`config.mk`:
```
export PLATFORM = ihp-sg13g2
export DESIGN_NAME = fir_decimator
export DESIGN_NICKNAME = d
export VERILOG_FILES = /design/src/rtl/fir_decimator_pkg.sv /design/src/rtl/fir_dec_scale.sv /design/src/rtl/fir_decimator.sv
export SDC_FILE = /design/constraint.sdc
export NUM_CORES = 1
export LEC_CHECK = 0
export BUFFER_PORTS_ARGS = -buffer_cell sg13g2_buf_4
export CAP_MARGIN = 30
export CORE_MARGIN = 24
export CORE_UTILIZATION = 25
export DETAILED_ROUTE_END_ITERATION = 12
export REMOVE_ABC_BUFFERS = 1
export SYNTH_ARGS = -nofsm -noshare
export SYNTH_HDL_FRONTEND = slang
export SYNTH_HIERARCHICAL = 1
export SYNTH_SLANG_ARGS = --single-unit
```
`constraint.sdc`:
```
create_clock -name clk -period 2.05 [get_ports clk]
set_clock_uncertainty 0.15 [all_clocks]
set_input_delay 0.3075 -clock clk [delete_from_list [all_inputs] [get_ports clk]]
set_output_delay 0.3075 -clock clk [all_outputs]
set_load 0.02 [all_outputs]
```
`src/rtl/fir_decimator_pkg.sv`:
```
// Shared types and width helpers for the fir_decimator integrate-and-dump stage.
package fir_decimator_pkg;

  typedef enum logic {S_SKIP, S_ACCUM} state_t;

  // A full frame of D samples needs DEC_LOG2 extra bits of headroom.
  function automatic int acc_w(int bw_in, int dec_log2);
    return bw_in + dec_log2;
  endfunction

  function automatic int scale_sh(int bw_in, int bw_out, int dec_log2);
    return dec_log2 + bw_in - bw_out;
  endfunction

  function automatic int skip_w(int skip);
    return (skip > 0) ? $clog2(skip + 1) : 1;
  endfunction

endpackage

```
`src/rtl/fir_dec_scale.sv`:
```
// Combinational scaling of a full frame sum to the output width.
// Define FIR_DECIMATOR_ROUND_EN for round-half-up with positive saturation.
module fir_dec_scale
  import fir_decimator_pkg::*;
#(
  parameter int BW_in    = 8,
  parameter int BW_out   = 8,
  parameter int DEC_LOG2 = 2
) (
  input  logic signed [acc_w(BW_in, DEC_LOG2)-1:0] sum,
  output logic signed [BW_out-1:0]                 y
);

  localparam int ACC_W = acc_w(BW_in, DEC_LOG2);
  localparam int SH    = scale_sh(BW_in, BW_out, DEC_LOG2);

`ifdef FIR_DECIMATOR_ROUND_EN
  localparam int RND_I = (SH > 0) ? (1 << ((SH > 0) ? SH - 1 : 0)) : 0;
  localparam logic signed [ACC_W:0] RND_TERM = (ACC_W+1)'(RND_I);
  localparam logic signed [ACC_W:0] MAX_OUT  = (ACC_W+1)'((1 << (BW_out - 1)) - 1);

  logic signed [ACC_W:0] t;

  // The rounding term can only push a value upward, so only the positive limit needs a clamp.
  always_comb begin
    t = ((ACC_W+1)'(sum) + RND_TERM) >>> SH;
    y = (t > MAX_OUT) ? BW_out'(MAX_OUT) : BW_out'(t);
  end
`else
  always_comb begin
    y = BW_out'(sum >>> SH);
  end
`endif

endmodule

```
`src/rtl/fir_decimator.sv`:
```
// Integrate-and-dump decimator: drops SKIP warm-up samples, then averages frames of D samples.
// Rounding/saturation is selected in fir_dec_scale via FIR_DECIMATOR_ROUND_EN.
module fir_decimator
  import fir_decimator_pkg::*;
#(
  parameter int BW_in    = 8,
  parameter int BW_out   = 8,
  parameter int DEC_LOG2 = 2,
  parameter int SKIP     = 4
) (
  input  logic                     clk,
  input  logic                     rst,
  input  logic signed [BW_in-1:0]  x_in,
  input  logic                     in_valid,
  input  logic                     restart,
  output logic signed [BW_out-1:0] y_out,
  output logic                     out_valid,
  output logic [DEC_LOG2-1:0]      phase
);

  localparam int ACC_W  = acc_w(BW_in, DEC_LOG2);
  localparam int SKIP_W = skip_w(SKIP);

  state_t                   state;
  logic [SKIP_W-1:0]        skip_cnt;
  logic signed [ACC_W-1:0]  acc;
  logic signed [ACC_W-1:0]  x_ext;
  logic signed [ACC_W-1:0]  sum_next;
  logic signed [BW_out-1:0] scaled;

  assign x_ext    = ACC_W'(x_in);
  assign sum_next = acc + x_ext;

  fir_dec_scale #(
    .BW_in    (BW_in),
    .BW_out   (BW_out),
    .DEC_LOG2 (DEC_LOG2)
  ) u_scale (
    .sum (sum_next),
    .y   (scaled)
  );

  // NOTE: all state uses non-blocking assignments so every branch reads pre-edge values.
  always_ff @(posedge clk) begin
    if (rst) begin
      state     <= (SKIP == 0) ? S_ACCUM : S_SKIP;
      skip_cnt  <= '0;
      acc       <= '0;
      phase     <= '0;
      y_out     <= '0;
      out_valid <= 1'b0;
    end else begin
      out_valid <= 1'b0;
      case (state)
        S_SKIP: begin
          if (in_valid) begin
            skip_cnt <= skip_cnt + SKIP_W'(1);
            if (skip_cnt == SKIP_W'(SKIP - 1)) state <= S_ACCUM;
          end
        end
        S_ACCUM: begin
          // restart wins over frame completion: the partial frame is never emitted.
          if (restart) begin
            acc   <= in_valid ? x_ext : '0;
            phase <= in_valid ? DEC_LOG2'(1) : '0;
          end else if (in_valid) begin
            if (&phase) begin
              y_out     <= scaled;
              out_valid <= 1'b1;
              acc       <= '0;
              phase     <= '0;
            end else begin
              acc   <= sum_next;
              phase <= phase + DEC_LOG2'(1);
            end
          end
        end
        default: state <= S_SKIP;
      endcase
    end
  end

endmodule

```
==> results of run 1 <==
==> flip-flops by register name, indices dropped and copies added (netlist names) <==
| signal | flops |
|---|---|
| acc | 10 |
| out_valid | 1 |
| phase | 2 |
| skip_cnt | 3 |
| state | 1 |
| y_out | 8 |
==> placed cells by master, fill, tap and decap left out, types with 3 or more instances in the layout <==
cell / count
a221oi_1: 6
nand3b_1: 3
a22oi_1: 9
nor4_1: 4
nand2b_1: 14
buf_4: 27
nor2b_1: 5
xor2_1: 4
xnor2_1: 13
tiehi: 25
a21oi_1: 20
a21o_1: 4
nand2_1: 23
mux2_1: 5
dfrbpq_1: 25
buf_1: 12
nor2_1: 21
o21ai_1: 8
and2_1: 6
inv_1: 8
nor3_1: 7
==> routing by layer <==
layer   global-route usage [%]  wire, um  up-vias  part of all wire, %
Metal3                    5.58      2700       13                   49
Metal4                       0        51        0                 0.92
Metal5                       0         0        -                    0
Metal1                       -         -      813                    -
Metal2                    6.53      2760      662                   50
==> cell type report <==
cell class | instances | area (um^2)
repair buffers | 34 | 406
flip-flops and latches | 25 | 1220
clock buffers | 5 | 72.6
tie cells | 25 | 181
clock inverters | 3 | 16.3
inverters | 5 | 27.2
fillers | 807 | 8100
multi-input cells | 163 | 1660
==> worst max-delay path: stages, from the launching register on <==
cell,delay (ns)
dfrbpq_1,0.23
a22oi_1,0.20
nor4_1,0.11
nand2b_1,0.12
a221oi_1,0.32
mux2_2,0.26
xnor2_1,0.08
nand2_1,0.06
a21oi_1,0.08
==> power breakdown <==
group	switching, mW	internal, mW	total [mW]
combinational	0.0439	0.0342	0.0782
clock	0.106	0.0946	0.201
sequential	0.00463	0.666	0.671
==> worst max-delay path by stage <==
| stage | startpoint | to | slack [ns] | depth (start not counted) |
|---|---|---|---|---|
| CTS | acc[1] | acc[9] | 0.32 | 7 |
| detailed placement | x_in[1] | acc[9] | 0.19 | 8 |
| floorplan | x_in[1] | y_out[6] | 0.43 | 8 |
| global placement | x_in[1] | y_out[7] | 0.24 | 9 |
| global route | acc[1] | y_out[7] | 0.17 | 8 |
| finish | acc[1] | y_out[7] | 0.32 | 8 |
==> through the flow <==
step / hold slack [ns] / utilization [%] / setup WS (ns) / power [mW]
after floorplan: 0.143 / - / 0.434 / 0.721
after global placement: 0.148 / 30.0 / 0.241 / 0.756
after detailed placement: 0.150 / 30.0 / 0.187 / 0.758
after CTS: 0.103 / 30.7 / 0.325 / 0.960
after global routing: 0.101 / 30.7 / 0.165 / 0.990
final: 0.110 / 30.7 / 0.324 / 0.950
==> impl_metrics.tcl, run 1 <==
set metrics [dict create \
    max_cap_violations 0 \
    fin_crit_ns 1.73 \
    min_path_cells 2 \
    hold_class "input port to flop" \
    min_to "acc[0]" \
    drcViolationCount 0 \
    cts.sinks 25 \
    end_kind "flop" \
    area_delta_synth_final_pct 16.8 \
    htree_levels 2 \
    regToRegSetupSlack_ns 0.32 \
    fp.dieH_um 159 \
    clk_latency_ns 0.19 \
    coreArea_um2 11700 \
    finalSetupTns_ns 0 \
    antenna_found_initial 0 \
    slew_viol_final 0 \
    p_leak_nw 515 \
    grt_max_degree 9 \
    io_buffers 22 \
    tightest_slew_ns 0.391 \
    placed_cells 252 \
    globalRoute.totalOverflow 0 \
    num-nets-final 271 \
    power_density_nw_per_um2 265 \
    dp_hpwl_mm 4.43 \
    cts_inserted_buffers 5 \
    placed_cell_area_um2 3500 \
    crit_path_start_kind "flop" \
    slew_headroom_pct 84.4 \
    dieWidth_um 159 \
    drt-total-wl_mm 5.51 \
    ff2ff_path_depth 8 \
    postCtsHoldBufs 0 \
    drt_iter0_drc 68 \
    final_cells 260 \
    cts_setup_buffers 0 \
    wl_per_cell_um 21.2 \
    post_route_cells_drive_above_1_share_pct 11.9 \
    timing.final.hold_violations 0 \
    die-area_um2 25200 \
    core.rowCount 28 \
    grt_setup_unrepaired "false" \
    postSynthAreaPerCell_um2 14.6 \
    r2r_start "acc[1]" \
    worst-path-max-fanout 5 \
    hp-start "rst" \
    grt_pass1_wl_mm 8.92 \
    drv_fanout 0 \
    via_count 1488 \
    ctsRootBufferMaster "buf_4" \
    synthCells 210 \
    finalInstanceArea_um2 3590 \
    outcome "completed" \
    cts_tree "built" \
    cts_resized 0 \
    gp_congestion 0.467 \
    finalSetupViolCount 0 \
    clk_path_buf_depth 2 \
    viasPerCell 5.72 \
    rr_endpoint "y_out[7]" \
    dr.pass1.iters 4 \
    num_io_pins 23 \
    cts.clk_slew.worst_paths_ns 0.05 \
    grt_usage_pct 3.01 \
    fin_crit_sh_pct 84.2 \
    drtAntennaViolNets 0 \
    start_util_pct 26.3 \
    worstPathRequired_ns 1.97 \
    max_freq_ghz 0.579 \
    worstSetupPathType "flop to flop" \
    ir_drop_uv 3340 \
    grt_pass1_vias 1523 \
    nWellTaps 0 \
    ys_warn_count 4 \
    synth.cell_area_um2 3070 \
    antennaDiodeCount 0 \
    arrival_ns 1.64 \
]
(Power assumes the default switching activity.)
==> run 2: changes to the inputs <==
- ABC_AREA: not set -> 1
- clock period: 2.05 -> 1.5 ns (I/O delays scaled with it)
==> impl_metrics.tcl, run 2 <==
set metrics [dict create \
    outcome "finished, violations left" \
    violations "setup timing" \
    grt_usage_pct 2.93 \
    ir_drop_uv 5200 \
    wl_metal3_mm 2.27 \
    clockPowerShare_pct 21.9 \
    crit_end "y_out[7]" \
    worst_slack_ns -0.0538 \
    slew_headroom_pct 92.8 \
    cts.clk_slew.worst_paths_ns 0.05 \
    synth_compound_area_share_pct 17.1 \
    finalSetupViolCount 5 \
    worstPathRequired_ns 1.43 \
    largest_register_ffs 10 \
    fp.dieH_um 151 \
    cp_slowest_stage_delay_ns 0.20 \
    ctsRootBufferMaster "buf_4" \
    yosys-mux-area-fraction_pct 0 \
    seq_power_share_pct 70.1 \
    io_buffers 22 \
    htree_levels 2 \
    synthXorXnorAreaFrac_pct 8.21 \
    coreArea_um2 10100 \
    placed_cell_area_um2 3200 \
    drv_fanout 0 \
    num_io_pins 23 \
    cts_inserted_buffers 5 \
    ys_warn_count 4 \
    start_util_pct 26.3 \
    reg_top3 "acc (10), y_out (8), skip_cnt (3)" \
    area_delta_synth_final_pct 27.4 \
    drcViolationCount 0 \
    critPathSlowestCell "dfrbpq_1" \
    mostFrequentLayoutCell "buf_1" \
    ff2ff_path_depth 18 \
    grt_max_degree 9 \
    grt_pass1_vias 1315 \
    antennaDiodeCount 0 \
    startpoint "acc[0]" \
    crit_path_start_kind "flop" \
    post_route_cells_drive_above_1_share_pct 17.4 \
    synth_top_area_cell "dfrbpq_1" \
    arrival_ns 1.48 \
    synth_flop_cell "dfrbpq_1" \
    clk_latency_ns 0.20 \
    wl_per_cell_um 18.4 \
    gp_congestion 0.461 \
    dpl_worst_slack_ns -0.148 \
    viasPerCell 4.98 \
    rr_endpoint "y_out[7]" \
    finalPower_mw 1.30 \
    max_cap_violations 0 \
    largest_register "acc" \
    metal4WireLength_um 39 \
    drtAntennaViolNets 0 \
    synth_area_leaders "dfrbpq_1, a21oi_1, o21ai_1, xor2_1, nand2_1" \
    drt_iter0_drc 48 \
    worstSetupPathType "flop to flop" \
    final_cell_mix "buf_1, a21oi_1, buf_4, tiehi, dfrbpq_1" \
    power_frac_comb_pct 8.0 \
    fin_util_pct 33.5 \
    synth.cell_area_um2 2650 \
    drt-total-wl_mm 4.74 \
    postCtsHoldBufs 0 \
    synth_comb_area_leader "simple AND/OR/NAND/NOR gates" \
    synthCells 186 \
    nWellTaps 0 \
    end_kind "flop" \
    r2r_start "acc[0]" \
    synthTopCellsByCount "a21oi_1, dfrbpq_1, nand2_1, o21ai_1, inv_1" \
    globalRoute.totalOverflow 0 \
    power_density_nw_per_um2 386 \
    wl_metal2_mm 2.44 \
    num-nets-final 269 \
    antenna_found_initial 0 \
    p_leak_nw 434 \
    dieWidth_um 151 \
    switching_share_pct 17.0 \
    regToRegSetupSlack_ns -0.05 \
    fin_crit_sh_pct 104 \
    synth_simple_gate_area_share_pct 20.8 \
    die-area_um2 22800 \
    tightest_slew_ns 0.181 \
    intPower_mw 1.08 \
    fillers 677 \
    dr.pass1.iters 4 \
    via_count 1286 \
    synth_cell_type_count 19 \
    crit_path_cell_trace "nand2_2 -> o21ai_1 -> nand2_2 -> nand2_2 -> nand2_2 -> nand2_2 -> nand2_2 -> nand2_2 -> nand2_2 -> nand2_2 -> nand2_2 -> nand2_2 -> nand3_1 -> nand2_1 -> nand2_2 -> and2_1 -> o21ai_1 -> a21oi_1" \
    cts_tree "built" \
    finalInstanceArea_um2 3380 \
    cts.sinks 25 \
    timing.final.hold_violations 0 \
    grt_setup_unrepaired "true" \
    worst_path_most_repeated_cell "nand2_2" \
    core.rowCount 26 \
    synth.most_common_cell "a21oi_1" \
    postSynthAreaPerCell_um2 14.3 \
    ys_seq_elements 25 \
    max_freq_ghz 0.644 \
    grt_pass1_wl_mm 7.42 \
    slew_viol_final 0 \
    hold_class "input port to flop" \
    yosysSeqAreaShare_pct 46.2 \
    fin_crit_ns 1.55 \
    dp_hpwl_mm 3.61 \
    clk_path_buf_depth 2 \
    p_sw_uw 222 \
    synth_top_area_share_pct 46.2 \
    worst-path-max-fanout 3 \
]
## run 2: how the worst min path moves through the flow
stage,start,end,slack (ns),cells after the start
finish,rst,state,0.04,2
global route,rst,state,0.03,2
CTS,rst,state,0.03,2
detailed placement,y_out[3],y_out[3],0.13,2
global placement,y_out[2],y_out[2],0.13,2
floorplan,rst,phase[0],0.13,1
## run 2: worst max-delay path, delay by kind of cell (launching register included)
kind	cells	cell delay, ns
AND/OR/NAND/NOR	15	0.83
AO/OA/AOI/OAI	3	0.26
flip-flops	1	0.20
## run 2: what timing repair did
item	CTS	global route
cloned	0	0
endpoints found under the setup margin	5	7
setup buffers	6	3
pin swaps	2	5
resized for setup	2	4
## run 2: layout make-up
type	count	area (um^2)	area share, %
clock inverter	3	16.3	0.483
sequential	25	1230	36.3
tie	25	181	5.37
clock buffer	5	72.6	2.15
timing repair buffer	54	552	16.3
multi-input combinational	130	1240	36.8
inverter	16	87.1	2.58
## run 2: layer usage
layer / global-route usage, % / part of all wire [%]
Metal2: 6.69 / 51
Metal3: 5.19 / 48
Metal4: 0 / 0.82
Metal5: 0 / 0
## run 2: logic make-up (layout without fill, tap and decap cells)
family                    after synthesis  count (layout)
DFF                                    25              25
and+or+nand+nor                        65              65
AOI/OAI and AO/OA                      50              50
buffers and inverters                  30              78
other                                   1              25
xor gates and xnor gates               15              15
## run 2: stage by stage
stage	TNS (ns)	cells	hold WS (ns)
floorplan	-0.0448	196	0.128
global placement	-0.589	241	0.130
detailed placement	-0.680	241	0.132
CTS	-0.0152	255	0.0291
global route	-0.631	258	0.0258
finish	-0.142	258	0.0356
## run 2: power groups by stage
stage | logic [mW] | registers (mW) | clock network, mW
6_report | 0.104 | 0.914 | 0.286
5_1_grt | 0.116 | 0.913 | 0.323
4_1_cts | 0.100 | 0.914 | 0.301
3_5_place_dp | 0.0987 | 0.928 | 0
3_3_place_gp | 0.0979 | 0.927 | 0
2_1_floorplan | 0.0578 | 0.927 | 0
